### src/rtl/synapse_pkg.sv
// Shared types for the synapse table: slot record, control FSM encoding and
// the saturating weight adder used by the STDP update path.
package synapse_pkg;

    localparam int SYN_NUM_ENTRIES = 16;
    localparam int SYN_ID_W        = 7;
    localparam int SYN_WEIGHT_W    = 9;
    localparam int SYN_W_MAX       = 255;
    localparam int SYN_W_MIN       = -256;

    typedef struct packed {
        logic                           valid;
        logic [SYN_ID_W-1:0]            id;
        logic signed [SYN_WEIGHT_W-1:0] weight;
    } slot_t;

    typedef enum logic [1:0] {
        ST_IDLE    = 2'd0,
        ST_HOLD    = 2'd1,
        ST_STDP_RD = 2'd2,
        ST_STDP_WR = 2'd3
    } state_e;

    // One extra bit of headroom so the raw sum never wraps before clamping.
    function automatic logic signed [SYN_WEIGHT_W-1:0] sat_add(
        input logic signed [SYN_WEIGHT_W-1:0] a,
        input logic signed [SYN_WEIGHT_W-1:0] b,
        input int                             lo,
        input int                             hi
    );
        logic signed [SYN_WEIGHT_W:0] sum;
        sum = {a[SYN_WEIGHT_W-1], a} + {b[SYN_WEIGHT_W-1], b};
        if (int'(sum) > hi) begin
            sat_add = SYN_WEIGHT_W'(hi);
        end else if (int'(sum) < lo) begin
            sat_add = SYN_WEIGHT_W'(lo);
        end else begin
            sat_add = sum[SYN_WEIGHT_W-1:0];
        end
    endfunction

endpackage

### src/rtl/synapse_cam_match.sv
// Purpose: NUM_ENTRIES-way ID compare with lowest-index priority select.
// Latency: combinational.
// Backpressure: none; pure function of table contents and key.
module synapse_cam_match #(
    parameter  int NUM_ENTRIES = 16,
    parameter  int ID_W        = 7,
    localparam int IDX_W       = $clog2(NUM_ENTRIES)
) (
    input  logic [NUM_ENTRIES-1:0] slot_valid,
    input  logic [ID_W-1:0]        slot_id [NUM_ENTRIES],
    input  logic [ID_W-1:0]        key,
    output logic                   hit,
    output logic [IDX_W-1:0]       slot_idx
);

    // Scanning downwards lets the lowest matching index overwrite any higher one.
    always_comb begin
        hit      = 1'b0;
        slot_idx = '0;
        for (int i = NUM_ENTRIES - 1; i >= 0; i--) begin
            if (slot_valid[i] && (slot_id[i] == key)) begin
                hit      = 1'b1;
                slot_idx = IDX_W'(i);
            end
        end
    end

endmodule

### src/rtl/synapse_table.sv
// Purpose: per-neuron synapse store with config writes, spike lookups and saturating STDP updates.
// Latency: lookup result 1 cycle after accept; STDP write lands 2 cycles after accept.
// Backpressure: result held until out_ready; spike/stdp stall outside IDLE, cfg stalls only in STDP states.
module synapse_table
    import synapse_pkg::*;
#(
    parameter  int NUM_ENTRIES = SYN_NUM_ENTRIES,
    parameter  int ID_W        = SYN_ID_W,
    parameter  int WEIGHT_W    = SYN_WEIGHT_W,
    parameter  int W_MAX       = SYN_W_MAX,
    parameter  int W_MIN       = SYN_W_MIN,
    localparam int IDX_W       = $clog2(NUM_ENTRIES)
) (
    input  logic                clk,
    input  logic                rst,
    input  logic                kill,
    input  logic                cfg_valid,
    output logic                cfg_ready,
    input  logic [IDX_W-1:0]    cfg_slot,
    input  logic [ID_W-1:0]     cfg_id,
    input  logic [WEIGHT_W-1:0] cfg_weight,
    input  logic                spk_valid,
    output logic                spk_ready,
    input  logic [ID_W-1:0]     spk_id,
    output logic                out_valid,
    input  logic                out_ready,
    output logic                out_hit,
    output logic [WEIGHT_W-1:0] out_weight,
    input  logic                stdp_valid,
    output logic                stdp_ready,
    input  logic [ID_W-1:0]     stdp_id,
    input  logic [WEIGHT_W-1:0] stdp_delta
);

    // slot_t carries the package widths, so ID_W/WEIGHT_W track synapse_pkg.
    slot_t                    tbl_q [NUM_ENTRIES];
    state_e                   state_q;
    state_e                   state_d;

    logic                     cfg_acc;
    logic                     spk_acc;
    logic                     stdp_acc;

    logic [NUM_ENTRIES-1:0]   tbl_vld;
    logic [ID_W-1:0]          tbl_id [NUM_ENTRIES];
    logic [ID_W-1:0]          cam_key;
    logic                     cam_hit;
    logic [IDX_W-1:0]         cam_idx;

    logic                     stdp_hit_q;
    logic [IDX_W-1:0]         stdp_idx_q;
    logic signed [WEIGHT_W-1:0] stdp_delta_q;
    logic signed [WEIGHT_W-1:0] stdp_sum_q;

    // ------------------------------------------------------------------
    // FSM: state register
    // ------------------------------------------------------------------
    always_ff @(posedge clk or negedge rst) begin
        if (!rst) begin
            state_q <= ST_IDLE;
        end else begin
            state_q <= state_d;
        end
    end

    // ------------------------------------------------------------------
    // FSM: next state
    // ------------------------------------------------------------------
    always_comb begin
        state_d = state_q;
        if (kill) begin
            state_d = ST_IDLE;
        end else begin
            case (state_q)
                ST_IDLE: begin
                    if (stdp_acc) begin
                        state_d = ST_STDP_RD;
                    end else if (spk_acc) begin
                        state_d = ST_HOLD;
                    end
                end
                ST_HOLD: begin
                    if (out_ready) begin
                        state_d = ST_IDLE;
                    end
                end
                ST_STDP_RD: state_d = ST_STDP_WR;
                ST_STDP_WR: state_d = ST_IDLE;
                default:    state_d = ST_IDLE;
            endcase
        end
    end

    // ------------------------------------------------------------------
    // FSM: outputs. Readies drop during reset and kill so nothing handshakes
    // into a table that is being cleared.
    // ------------------------------------------------------------------
    always_comb begin
        cfg_ready  = 1'b0;
        spk_ready  = 1'b0;
        stdp_ready = 1'b0;
        out_valid  = (state_q == ST_HOLD);
        if (rst && !kill) begin
            case (state_q)
                ST_IDLE: begin
                    cfg_ready  = 1'b1;
                    stdp_ready = 1'b1;
                    spk_ready  = !stdp_valid;
                end
                ST_HOLD: cfg_ready = 1'b1;
                default: ;
            endcase
        end
    end

    assign cfg_acc  = cfg_valid  && cfg_ready;
    assign spk_acc  = spk_valid  && spk_ready;
    assign stdp_acc = stdp_valid && stdp_ready;

    // ------------------------------------------------------------------
    // Shared match: spike and STDP are never accepted in the same cycle.
    // ------------------------------------------------------------------
    always_comb begin
        tbl_vld = '0;
        for (int i = 0; i < NUM_ENTRIES; i++) begin
            tbl_vld[i] = tbl_q[i].valid;
            tbl_id[i]  = tbl_q[i].id;
        end
    end

    assign cam_key = stdp_acc ? stdp_id : spk_id;

    synapse_cam_match #(
        .NUM_ENTRIES (NUM_ENTRIES),
        .ID_W        (ID_W)
    ) u_cam (
        .slot_valid (tbl_vld),
        .slot_id    (tbl_id),
        .key        (cam_key),
        .hit        (cam_hit),
        .slot_idx   (cam_idx)
    );

    // ------------------------------------------------------------------
    // Lookup result and STDP pipeline registers
    // ------------------------------------------------------------------
    always_ff @(posedge clk or negedge rst) begin
        if (!rst) begin
            out_hit      <= 1'b0;
            out_weight   <= '0;
            stdp_hit_q   <= 1'b0;
            stdp_idx_q   <= '0;
            stdp_delta_q <= '0;
            stdp_sum_q   <= '0;
        end else begin
            if (spk_acc) begin
                out_hit    <= cam_hit;
                out_weight <= cam_hit ? tbl_q[cam_idx].weight : '0;
            end
            if (stdp_acc) begin
                stdp_hit_q   <= cam_hit;
                stdp_idx_q   <= cam_idx;
                stdp_delta_q <= stdp_delta;
            end
            if (state_q == ST_STDP_RD) begin
                stdp_sum_q <= sat_add(tbl_q[stdp_idx_q].weight, stdp_delta_q, W_MIN, W_MAX);
            end
        end
    end

    // ------------------------------------------------------------------
    // Table storage. The STDP write is ordered after cfg so it lands last.
    // ------------------------------------------------------------------
    always_ff @(posedge clk or negedge rst) begin
        if (!rst) begin
            for (int i = 0; i < NUM_ENTRIES; i++) begin
                tbl_q[i] <= '0;
            end
        end else if (kill) begin
            for (int i = 0; i < NUM_ENTRIES; i++) begin
                tbl_q[i].valid <= 1'b0;
            end
        end else begin
            if (cfg_acc) begin
                tbl_q[cfg_slot] <= slot_t'{valid: 1'b1, id: cfg_id, weight: cfg_weight};
            end
            if ((state_q == ST_STDP_WR) && stdp_hit_q) begin
                tbl_q[stdp_idx_q].weight <= stdp_sum_q;
            end
        end
    end

endmodule

### config.mk
export PLATFORM = asap7
export DESIGN_NAME = synapse_table
export DESIGN_NICKNAME = d
export VERILOG_FILES = /design/src/rtl/synapse_pkg.sv /design/src/rtl/synapse_cam_match.sv /design/src/rtl/synapse_table.sv
export SDC_FILE = /design/constraint.sdc
export NUM_CORES = 1
export LEC_CHECK = 0
export BUFFER_PORTS_ARGS = -buffer_cell BUFx2_ASAP7_75t_R
export CAP_MARGIN = 20
export CORE_MARGIN = 0.75
export CORE_UTILIZATION = 59
export CORNER = TC
export DETAILED_ROUTE_END_ITERATION = 16
export PLACE_DENSITY = 0.86
export SLEW_MARGIN = 20
export SYNTH_ARGS = -nofsm -noshare
export SYNTH_HDL_FRONTEND = slang
export SYNTH_HIERARCHICAL = 1
export SYNTH_MINIMUM_KEEP_SIZE = 0
export SYNTH_SLANG_ARGS = --single-unit
### constraint.sdc
# times in ps, capacitances in fF
create_clock -name clk -period 1810 [get_ports clk]
set_input_delay 90.5 -clock clk [delete_from_list [all_inputs] [get_ports clk]]
set_output_delay 90.5 -clock clk [all_outputs]
set_load 5 [all_outputs]
**After elaboration in Yosys (flattened, before gate mapping)**

Index checks and enable logic that the tools add are counted.

- Bits in registers: 307

- Mux-type cells: 78
- Reduce and logical (&&, ||, !) cells: 28
- Bitwise gates (word level): 3
- $lt $le $gt $ge: 7
- Equality and inequality tests: 21
- $add $sub $neg: 1

Operator list:

| kind | number |
|---|---|
| $mux W272 | 3 |
| $bwmux W272 | 2 |
| $bmux W17 S4 | 2 |
| $demux W17 S4 | 2 |
| $eq A7 B7 Y1 | 16 |
| $mux W9 | 8 |
| $mux W4 | 16 |
| $mux W1 | 38 |
| $logic_and A1 B1 Y1 | 23 |
| $mux W17 | 1 |
| $ge A5 B5 Y1 const B | 3 |
| $not A4 Y5 | 3 |
| $add A9 B9 Y10 | 1 |
| $gt A10 B9 Y1 const B | 1 |
| $lt A10 B9 Y1 const B | 1 |
| $lt A5 B1 Y1 const B | 2 |
| $mux W2 | 4 |
| $pmux W2 S4 | 1 |
| $mux W7 | 1 |
| $eq A2 B2 Y1 const B | 2 |
| $ne A4 B4 Y1 const B | 1 |
| $ne A3 B2 Y1 const B | 1 |
| $eq A2 B1 Y1 const B | 1 |
| $logic_not A1 Y1 | 2 |
| 3 further kinds | 3 |

**Longest topological paths before layout**

Gate-level depths: netlist of run 1.

- Depth in word-level cells: 28
- Gate-level depth with buffers: 25
- Gate-level depth less buffers: 19

**By module**

Netlist of run 1, hierarchy kept.

By module, submodules not included:

| module | cells each | times used | area each (um^2) |
|---|---|---|---|
| synapse_table | 2,043 | 1 | 272.588 |
| synapse_cam_match | 233 | 1 | 29.845 |

**Worst setup path after synthesis of run 1**

No wires, ideal clock.

- Path kind: input-to-reg
- Start point: in kill
- End point: reg out_weight[2]
- Required time: 1,801.5 ps
- Path buffers: 7
- Slack: 991.4 ps
- Stages: 24
- Arrival: 810.1 ps
- Cell sequence: BUFx3 > INVx1 > AND3x1 > BUFx2 > AND2x2 > NAND2x1 > BUFx2 > AO21x1 > BUFx4f > BUFx4f > XOR2x2 > OR4x1 > OR5x1 > NAND2x1 > AND4x1 > AO22x2 > BUFx2 > INVx1 > BUFx2 > OA211x2 > OR3x1 > OA211x2 > OA21x2 > AO21x1

- Cells in the longest elaborated chain, start to end: 28
- Elaborated cells between the ends (all ways): 76
- Those cells by class: eq/ne (16); mux (39); bitwise (1); reduce/logical (20)

Ends and longest elaborated chain:

| element | RTL line | source |
|---|---|---|
| start: declaration | synapse_table.sv:16 | `input logic kill,` |
| $logic_not A1 Y1 (*) | synapse_table.sv:103 | `if (rst && !kill) begin` |
| $logic_and A1 B1 Y1 (*) | synapse_table.sv:103 |  |
| $mux W1 (*) | synapse_table.sv:103 |  |
| via stdp_ready | synapse_table.sv:30 | `output logic stdp_ready,` |
| $logic_and A1 B1 Y1 (*) | synapse_table.sv:118 | `assign stdp_acc = stdp_valid && stdp_ready;` |
| $mux W7 (*) | synapse_table.sv:131 | `assign cam_key = stdp_acc ? stdp_id : spk_id;` |
| via cam_key[6] | synapse_table.sv:46 | `logic [ID_W-1:0] cam_key;` |
| $eq A7 B7 Y1 | synapse_cam_match.sv:21 | `if (slot_valid[i] && (slot_id[i] == key)) begin` |
| $logic_and A1 B1 Y1 | synapse_cam_match.sv:21 |  |
| $mux W4 (15 in a row) | synapse_cam_match.sv:21 |  |
| $mux W4 (*) | synapse_cam_match.sv:21 |  |
| via cam_idx[0] | synapse_table.sv:48 | `logic [IDX_W-1:0] cam_idx;` |
| $not A4 Y5 (implied by the code) (*) | synapse_table.sv:158 | `out_weight <= cam_hit ? tbl_q[cam_idx].weight : '0;` |
| $bmux W17 S4 (*) | synapse_table.sv:158 |  |
| $mux W9 (implied by the code) (*) (2 in a row) | synapse_table.sv:158 |  |
| $mux W9 (*) | synapse_table.sv:158 |  |
| end signal: assignment | synapse_table.sv:158 |  |
| end: declaration | synapse_table.sv:28 | `output logic [WEIGHT_W-1:0] out_weight,` |

Mark *: on every way through the listed nets, which the timed path passes. The rest lies on a longest branch. The select of a mux whose other input is x is not followed.
A chain may end at the register's enable or synchronous reset.

**Final worst setup path of run 1**

- Start point: in kill
- End point: reg out_weight[2]

- Cells in the longest elaborated chain, start to end: 28
- Elaborated cells between the ends (all ways): 76
- Those cells by class: eq/ne (16); mux (39); bitwise (1); reduce/logical (20)

Ends and longest elaborated chain:

| element | RTL line |
|---|---|
| $logic_not A1 Y1 (*) | synapse_table.sv:103 |
| $logic_and A1 B1 Y1 (*) | synapse_table.sv:103 |
| $mux W1 (*) | synapse_table.sv:103 |
| $logic_and A1 B1 Y1 (*) | synapse_table.sv:118 |
| $mux W7 (*) | synapse_table.sv:131 |
| via cam_key[1] | synapse_table.sv:46 |
| $eq A7 B7 Y1 | synapse_cam_match.sv:21 |
| $logic_and A1 B1 Y1 | synapse_cam_match.sv:21 |
| $mux W4 (15 in a row) | synapse_cam_match.sv:21 |
| $mux W4 (*) | synapse_cam_match.sv:21 |
| via cam_idx[1] | synapse_table.sv:48 |
| $not A4 Y5 (implied by the code) (*) | synapse_table.sv:158 |
| $bmux W17 S4 (*) | synapse_table.sv:158 |
| $mux W9 (implied by the code) (*) (2 in a row) | synapse_table.sv:158 |
| $mux W9 (*) | synapse_table.sv:158 |

Marks and branches as above.

==> results.py, run 1 <==
metrics = {
    "run_status": {
        "status": "complete, no violations",
    },
    "floorplanning": {
        "core_sq_um": 507,
        "rows": 83,
        "die_h_um": 24.1,
        "io_pins": 64,
        "die_w_um": 24.1,
        "die_area_sq_um": 583,
        "initial_utilization": 0.596,
    },
    "synth": {
        "synth-xor-area-share": 0.0589,
        "yosys_register_bits": 307,
        "yosys_warnings": 33,
        "yosysMostFrequentCell": "DFFASRHQNx1",
        "synthFlopType": "DFFASRHQNx1",
        "synth.top_cell.area_share": 0.385,
        "synth_area_leaders": "DFFASRHQNx1 (38%), NAND2x1 (8.6%), OAI22x1 (7.5%)",
        "yosys-top-cells-count": "DFFASRHQNx1 (307), NAND2x1 (297), INVx1 (281)",
        "synth_compound_area_frac": 0.263,
        "synth_comb_area_leader": "compound AO/OA/AOI/OAI gates",
        "synth_top_area_cell": "DFFASRHQNx1",
        "synth_area_per_cell_sq_um": 0.133,
        "synth-simple-area-share": 0.196,
        "yosysSeqAreaShare": 0.385,
        "synthCells": 2276,
        "synthArstFlopShare": 1.00,
        "synth_cell_types": 46,
        "synth_fa_ha_area_frac": 0.00352,
        "netlist_area_sq_um": 302,
    },
    "placed_design": {
        "gp_congestion": 0.636,
        "place_area_sq_um": 311,
        "portBuffers": 63,
        "dp.final_hpwl_mm": 5.19,
    },
    "grt": {
        "grt_first_pass_wirelength_mm": 11.2,
        "grt_start_max_net_pins": 118,
        "groute.usage.overall": 0.151,
        "first_global_vias": 20200,
        "grt_overflow": 0,
    },
    "sta": {
        "max_freq_ghz": 0.938,
        "min_period_ps": 1066,
        "grt_setup_unrepaired": "no",
        "setup_violations": 0,
        "period_share": 0.589,
        "worst_pin_slew_ps": 271,
        "tns_ps": 0,
        "relSlewSlack": 0.152,
        "hold_viol": 0,
        "drv_slew": 0,
        "finClkSkew_ps": 10.2,
    },
    "finish": {
        "fin_area_sq_um": 320,
        "layout-drive-gt1-share": 0.253,
        "diodes": 0,
        "syn_to_final_growth_pct": 5.74,
        "nets": 2533,
        "final_core_util": 0.631,
    },
    "route": {
        "m3_length_mm": 3.82,
        "route.detailed.drc": 0,
        "wl_m2_mm": 2.20,
        "final_antenna_net_count": 0,
        "firstDrtPassIters": 6,
        "routed_wl_mm": 7.51,
        "dr_wl_m4_mm": 1.14,
        "drt-vias-per-instance": 8.62,
        "vias": 22900,
        "wire_per_inst_um": 2.82,
        "first_iter_violations": 827,
    },
    "power_and_ir_drop": {
        "p_int_mw": 0.342,
        "p_sw_mw": 0.190,
        "pwr-share-clk": 0.281,
        "power_frac_seq": 0.448,
        "combPwrFrac": 0.271,
        "p_sw_frac": 0.356,
        "p_per_area_nw_per_um2": 1660,
        "cellLeakagePower_nw": 244,
        "max-vdd-ir-drop_mv": 1.13,
    },
    "clock_tree": {
        "cts.repair.resized": 0,
        "cts.path.max_buffers": 3,
        "cts_buffers": 18,
        "ctsRootBufferMaster": "BUFx8",
        "clock_sinks": 307,
        "cts_tree": "done",
        "cts.clk_slew.worst_paths_ps": 20,
        "htreeDepth": 1,
        "clock_latency_ps": 91,
    },
    "worst_setup_path": {
        "worst-setup-path-type": "primary input to register",
        "critPathLaunchType": "primary input",
        "worst-endpoint-arrival_ps": 1144,
        "cp.required_ps": 1888,
        "crit_path_end_kind": "register",
        "crit_fanout": 48,
        "rrSetupSlack_ps": 801,
    },
    "run": {
        "maxCapViolations": 0,
    },
    "min_path": {
        "min_path_type": "primary input to register",
    },
}
[kinds of logic after synthesis]
| kind of cell | count (synthesis) |
|---|---|
| simple gates | 665 |
| fa+ha+maj | 7 |
| xor+xnor | 111 |
| flops | 307 |
| buf+inv | 481 |
| other cells | 1 |
| compound gates | 704 |
[repair_timing]
item                      CTS  global route
setup buffers               0             0
hold endpoints to repair    0             1
hold buffers                0             1
[per-stage QoR]
stage,hold WS (ps),instances,power (mW),worst slack [ps]
after global routing,16.8,2657,0.543,727
after global placement,56.9,2623,0.379,698
after floorplan,55.1,2582,0.357,991
after detailed placement,57.0,2623,0.382,679
after CTS,3.54,2653,0.527,764
final,19.2,2657,0.532,744
[registers in the layout, summed over array words and instances (netlist names)]
name          cells
tbl_id          112
out_hit           1
tbl_q           160
stdp_sum_q        9
state_q           2
stdp_hit_q        1
stdp_idx_q        4
out_weight        9
stdp_delta_q      9
[path summary, 6_finish.rpt]
check	startpoint	to	depth (start not counted)
max	kill	out_weight[2]	19
min	stdp_delta[8]	stdp_delta_q[8]	2
max reg2reg	state_q[1]	out_weight[2]	17
min reg2reg	tbl_q[89]	tbl_q[89]	1
max in group asynchronous	rst	tbl_q[210]	5
min in group asynchronous	rst	tbl_q[104]	2
[cell type report]
type,count,area (sq um)
clock buffer,22,6.14
clock inverter,8,1.49
fill,2416,187
inverter,284,12.5
multi-input combinational,1487,158
sequential,307,116
tap,166,4.84
tie,307,13.4
timing repair buffer,76,7.23
[layer usage]
metal  GRT usage  up-vias  share of wire
M4        0.0247      252           0.15
M2         0.343    12500           0.29
M7             0        -              0
M6             0        0        0.00053
M3         0.327     2359           0.51
M5        0.0396        6          0.045
M1             -     7801              -
[cells in the final DEF, fill, tap and decap left out, drive strengths merged, types with 4 or more instances in the layout]
cell       instances
TIEHI            307
AOI21             25
OR4               20
OR5                9
INV              289
AO21             187
NOR2              41
XNOR2             56
DFFASRHQN        307
XOR2              55
OA33               6
OAI22            155
OAI21              8
AOI22              4
OA21             175
AND2              82
MAJ                5
OR2                5
AND4              21
AND3             121
BUF               98
OA211            128
OR3               65
NAND2            297
[worst max-delay path, cell delays in order]
cell and delay (ps):
BUFx6f 26, INVx1 93, AND3x1 65, AND3x1 110, AND2x2 45, AO21x1 101, XOR2x2 48, OR4x1 38
OR5x1 53, AND2x2 28, INVx1 10, OA21x2 21, OA21x2 84, INVx1 113, OA211x2 79, OR3x1 30
OA211x2 36, OA21x2 25, AO21x1 20
[power groups by stage]
stage / Sequential [mW] / Clock (mW) / Combinational, mW
2_1_floorplan: 0.225 / 0 / 0.132
3_3_place_gp: 0.241 / 0 / 0.138
3_5_place_dp: 0.241 / 0 / 0.141
4_1_cts: 0.238 / 0.149 / 0.141
5_1_grt: 0.240 / 0.154 / 0.149
6_report: 0.238 / 0.149 / 0.144
Power figures use the tool's default switching activity.
==> run 2: changes to the inputs <==
Settings changed: ABC_AREA set to 1, CORE_UTILIZATION 59 to 57, PLACE_DENSITY 0.86 to 0.87.
Clock period 1810 ps to 950 ps, I/O delays scaled along.
==> run 2 against run 1 <==
Compared with the run above:
- final cell count is 6.5% higher
- largest cell class unchanged
- critical path depth up 4
- hold slack lost 11 ps
- design area grew 1.9%
- first-iteration DRC count grew 0.24%
==> results.py, run 2 <==
metrics = {
    "power_and_ir_drop": {
        "max-vdd-ir-drop_mv": 1.37,
        "pwr-share-clk": 0.288,
        "p_int_mw": 0.643,
        "combPwrFrac": 0.320,
        "p_per_area_nw_per_um2": 3130,
        "p_sw_mw": 0.377,
        "cellLeakagePower_nw": 254,
        "power_frac_seq": 0.392,
        "p_sw_frac": 0.370,
    },
    "sta": {
        "hold_viol": 0,
        "drv_slew": 0,
        "grt_setup_unrepaired": "no",
        "worst_pin_slew_ps": 261,
        "period_share": 0.878,
        "max_freq_ghz": 1.20,
        "setup_violations": 0,
        "tns_ps": 0,
        "min_period_ps": 834,
        "relSlewSlack": 0.183,
        "finClkSkew_ps": 10.4,
        "holdWs_ps": 7.78,
    },
    "synth": {
        "synthCells": 2379,
        "synth_cell_types": 47,
        "synth_fa_ha_area_frac": 0.00134,
        "synth_comb_area_leader": "compound AO/OA/AOI/OAI gates",
        "synth-xor-area-share": 0.0517,
        "synth_top_area_cell": "DFFASRHQNx1",
        "yosysSeqAreaShare": 0.381,
        "yosys_warnings": 33,
        "synth-simple-area-share": 0.209,
        "synth_area_leaders": "DFFASRHQNx1 (38%), AO21x1 (13%), NOR2x1 (6.6%)",
        "synth_area_per_cell_sq_um": 0.128,
        "synthArstFlopShare": 1.00,
        "yosysMostFrequentCell": "AO21x1",
        "netlist_area_sq_um": 306,
        "synth_compound_area_frac": 0.261,
        "yosys_register_bits": 307,
        "synthFlopType": "DFFASRHQNx1",
        "synth.top_cell.area_share": 0.381,
        "yosys-top-cells-count": "AO21x1 (442), DFFASRHQNx1 (307), INVx1 (303)",
    },
    "route": {
        "firstDrtPassIters": 5,
        "wire_per_inst_um": 2.91,
        "drt-vias-per-instance": 8.43,
        "vias": 23900,
        "final_antenna_net_count": 0,
        "routed_wl_mm": 8.24,
        "first_iter_violations": 829,
        "route.detailed.drc": 0,
    },
    "min_path": {
        "holdPathStages": 3,
        "worstHoldStart": "spk_valid",
        "min_path_type": "primary input to register",
        "whs_endpoint": "out_weight[7]",
    },
    "worst_setup_path": {
        "rrSetupSlack_ps": 116,
        "timing.rr.end": "out_weight[1]",
        "critPathLaunchType": "register",
        "slowest_stage": "AO21x1",
        "crit_fanout": 73,
        "cp_slowest_stage_delay_ps": 105,
        "rr_worst_depth": 23,
        "worst-endpoint-arrival_ps": 902,
        "cp.required_ps": 1018,
        "worst-setup-path-type": "register to register",
        "crit_path_end_kind": "register",
        "path_cells": "AND3x1 -> AND3x1 -> INVx1 -> AO21x1 -> XOR2x2 -> NOR2x1 -> NAND2x1 -> NOR2x1 -> NAND2x1 -> AOI21x1 -> OAI21x1 -> AOI21x1 -> OAI21x1 -> AOI21x1 -> OAI21x1 -> AOI21x1 -> BUFx3 -> AO21x1 -> AO21x1 -> AND2x2 -> AO32x1 -> OAI22x1 -> AO22x1",
        "crit_top_cell": "AOI21x1",
        "rr_startpoint": "state_q[1]",
    },
    "floorplanning": {
        "rows": 85,
        "die_w_um": 24.7,
        "initial_utilization": 0.576,
        "io_pins": 64,
        "die_area_sq_um": 608,
        "core_sq_um": 530,
        "die_h_um": 24.7,
    },
    "finish": {
        "regMostFlops": "tbl_q",
        "diodes": 0,
        "nets": 2700,
        "fin_cells": 2830,
        "layout-drive-gt1-share": 0.180,
        "syn_to_final_growth_pct": 6.64,
        "final_cell_mix": "AO21x1 (442), DFFASRHQNx1 (307), TIEHIx1 (307)",
        "largest_reg_flops": 160,
        "final_common_cell": "AO21x1",
    },
    "clock_tree": {
        "cts.clk_slew.worst_paths_ps": 17,
        "cts_tree": "done",
        "clock_sinks": 307,
        "cts.path.max_buffers": 3,
        "ctsRootBufferMaster": "BUFx8",
        "clock_latency_ps": 91,
        "htreeDepth": 1,
        "cts_buffers": 18,
        "cts.repair.resized": 0,
    },
    "placed_design": {
        "portBuffers": 63,
        "gp_congestion": 0.676,
        "place_inst": 2773,
        "dp.final_hpwl_mm": 5.68,
    },
    "grt": {
        "grt_start_max_net_pins": 116,
        "groute.usage.overall": 0.159,
        "first_global_vias": 20800,
        "grt_first_pass_wirelength_mm": 12.1,
        "grt_overflow": 0,
    },
    "run_status": {
        "status": "complete, no violations",
    },
    "run": {
        "maxCapViolations": 0,
    },
}
[run 2: worst max path at each step]
| stage | from | end | slack (ps) | depth (start not counted) |
|---|---|---|---|---|
| after floorplan | state_q[1] | out_weight[0] | 270 | 24 |
| after global placement | rst | out_weight[2] | 110 | 20 |
| after detailed placement | rst | out_weight[3] | 92 | 24 |
| after CTS | state_q[1] | out_weight[3] | 120 | 23 |
| after global routing | state_q[1] | out_weight[1] | 99 | 23 |
| final | state_q[1] | out_weight[1] | 116 | 23 |
[run 2: timing repair]
action,4_1_cts,5_1_grt
hold endpoints to repair,46,3
hold buffers,20,1
setup buffers,0,0
[run 2: kinds of logic after synthesis]
group | count (synthesis)
AO/OA/AOI/OAI | 794
AND/OR/NAND/NOR | 695
buffers and inverters | 482
flip-flops | 307
XOR/XNOR | 98
adder cells (fa/ha/maj) | 2
other | 1
[run 2: power groups by stage]
stage               Sequential [mW]  Combinational (mW)  Clock (mW)
floorplan                     0.394               0.275           0
global placement              0.405               0.311           0
detailed placement            0.406               0.317           0
CTS                           0.399               0.320       0.291
global route                  0.401               0.338       0.302
finish                        0.399               0.327       0.294
[run 2: routing by layer]
layer	track usage	wire, um
M2	0.351	2270
M3	0.336	4150
M4	0.0444	1450
M5	0.0437	368
M6	0	0
M7	0	3
[run 2: layout make-up]
type,count,area (sq um)
tap,170,4.96
clock buffer,24,6.62
inverter,318,14.2
multi-input combinational,1589,160
sequential,307,116
clock inverter,8,0.714
tie,307,13.4
fill,2501,205
timing repair buffer,107,9.70
[run 2: through the flow]
step	cell area, sq um	worst slack, ps	power [mW]	util
floorplan	319	270	0.668	-
global placement	315	110	0.716	0.594
detailed placement	315	92.0	0.723	0.595
CTS	324	120	1.01	0.611
global route	326	99.3	1.04	0.614
finish	326	116	1.02	0.614
[run 2: worst max-delay path, delay by kind of cell, from the launching register on]
kind | cells | cell delay, ps
DFF | 1 | 73
xor gates and xnor gates | 1 | 61
buffers and inverters | 2 | 116
and+or+nand+nor | 7 | 184
AOI/OAI and AO/OA | 13 | 347
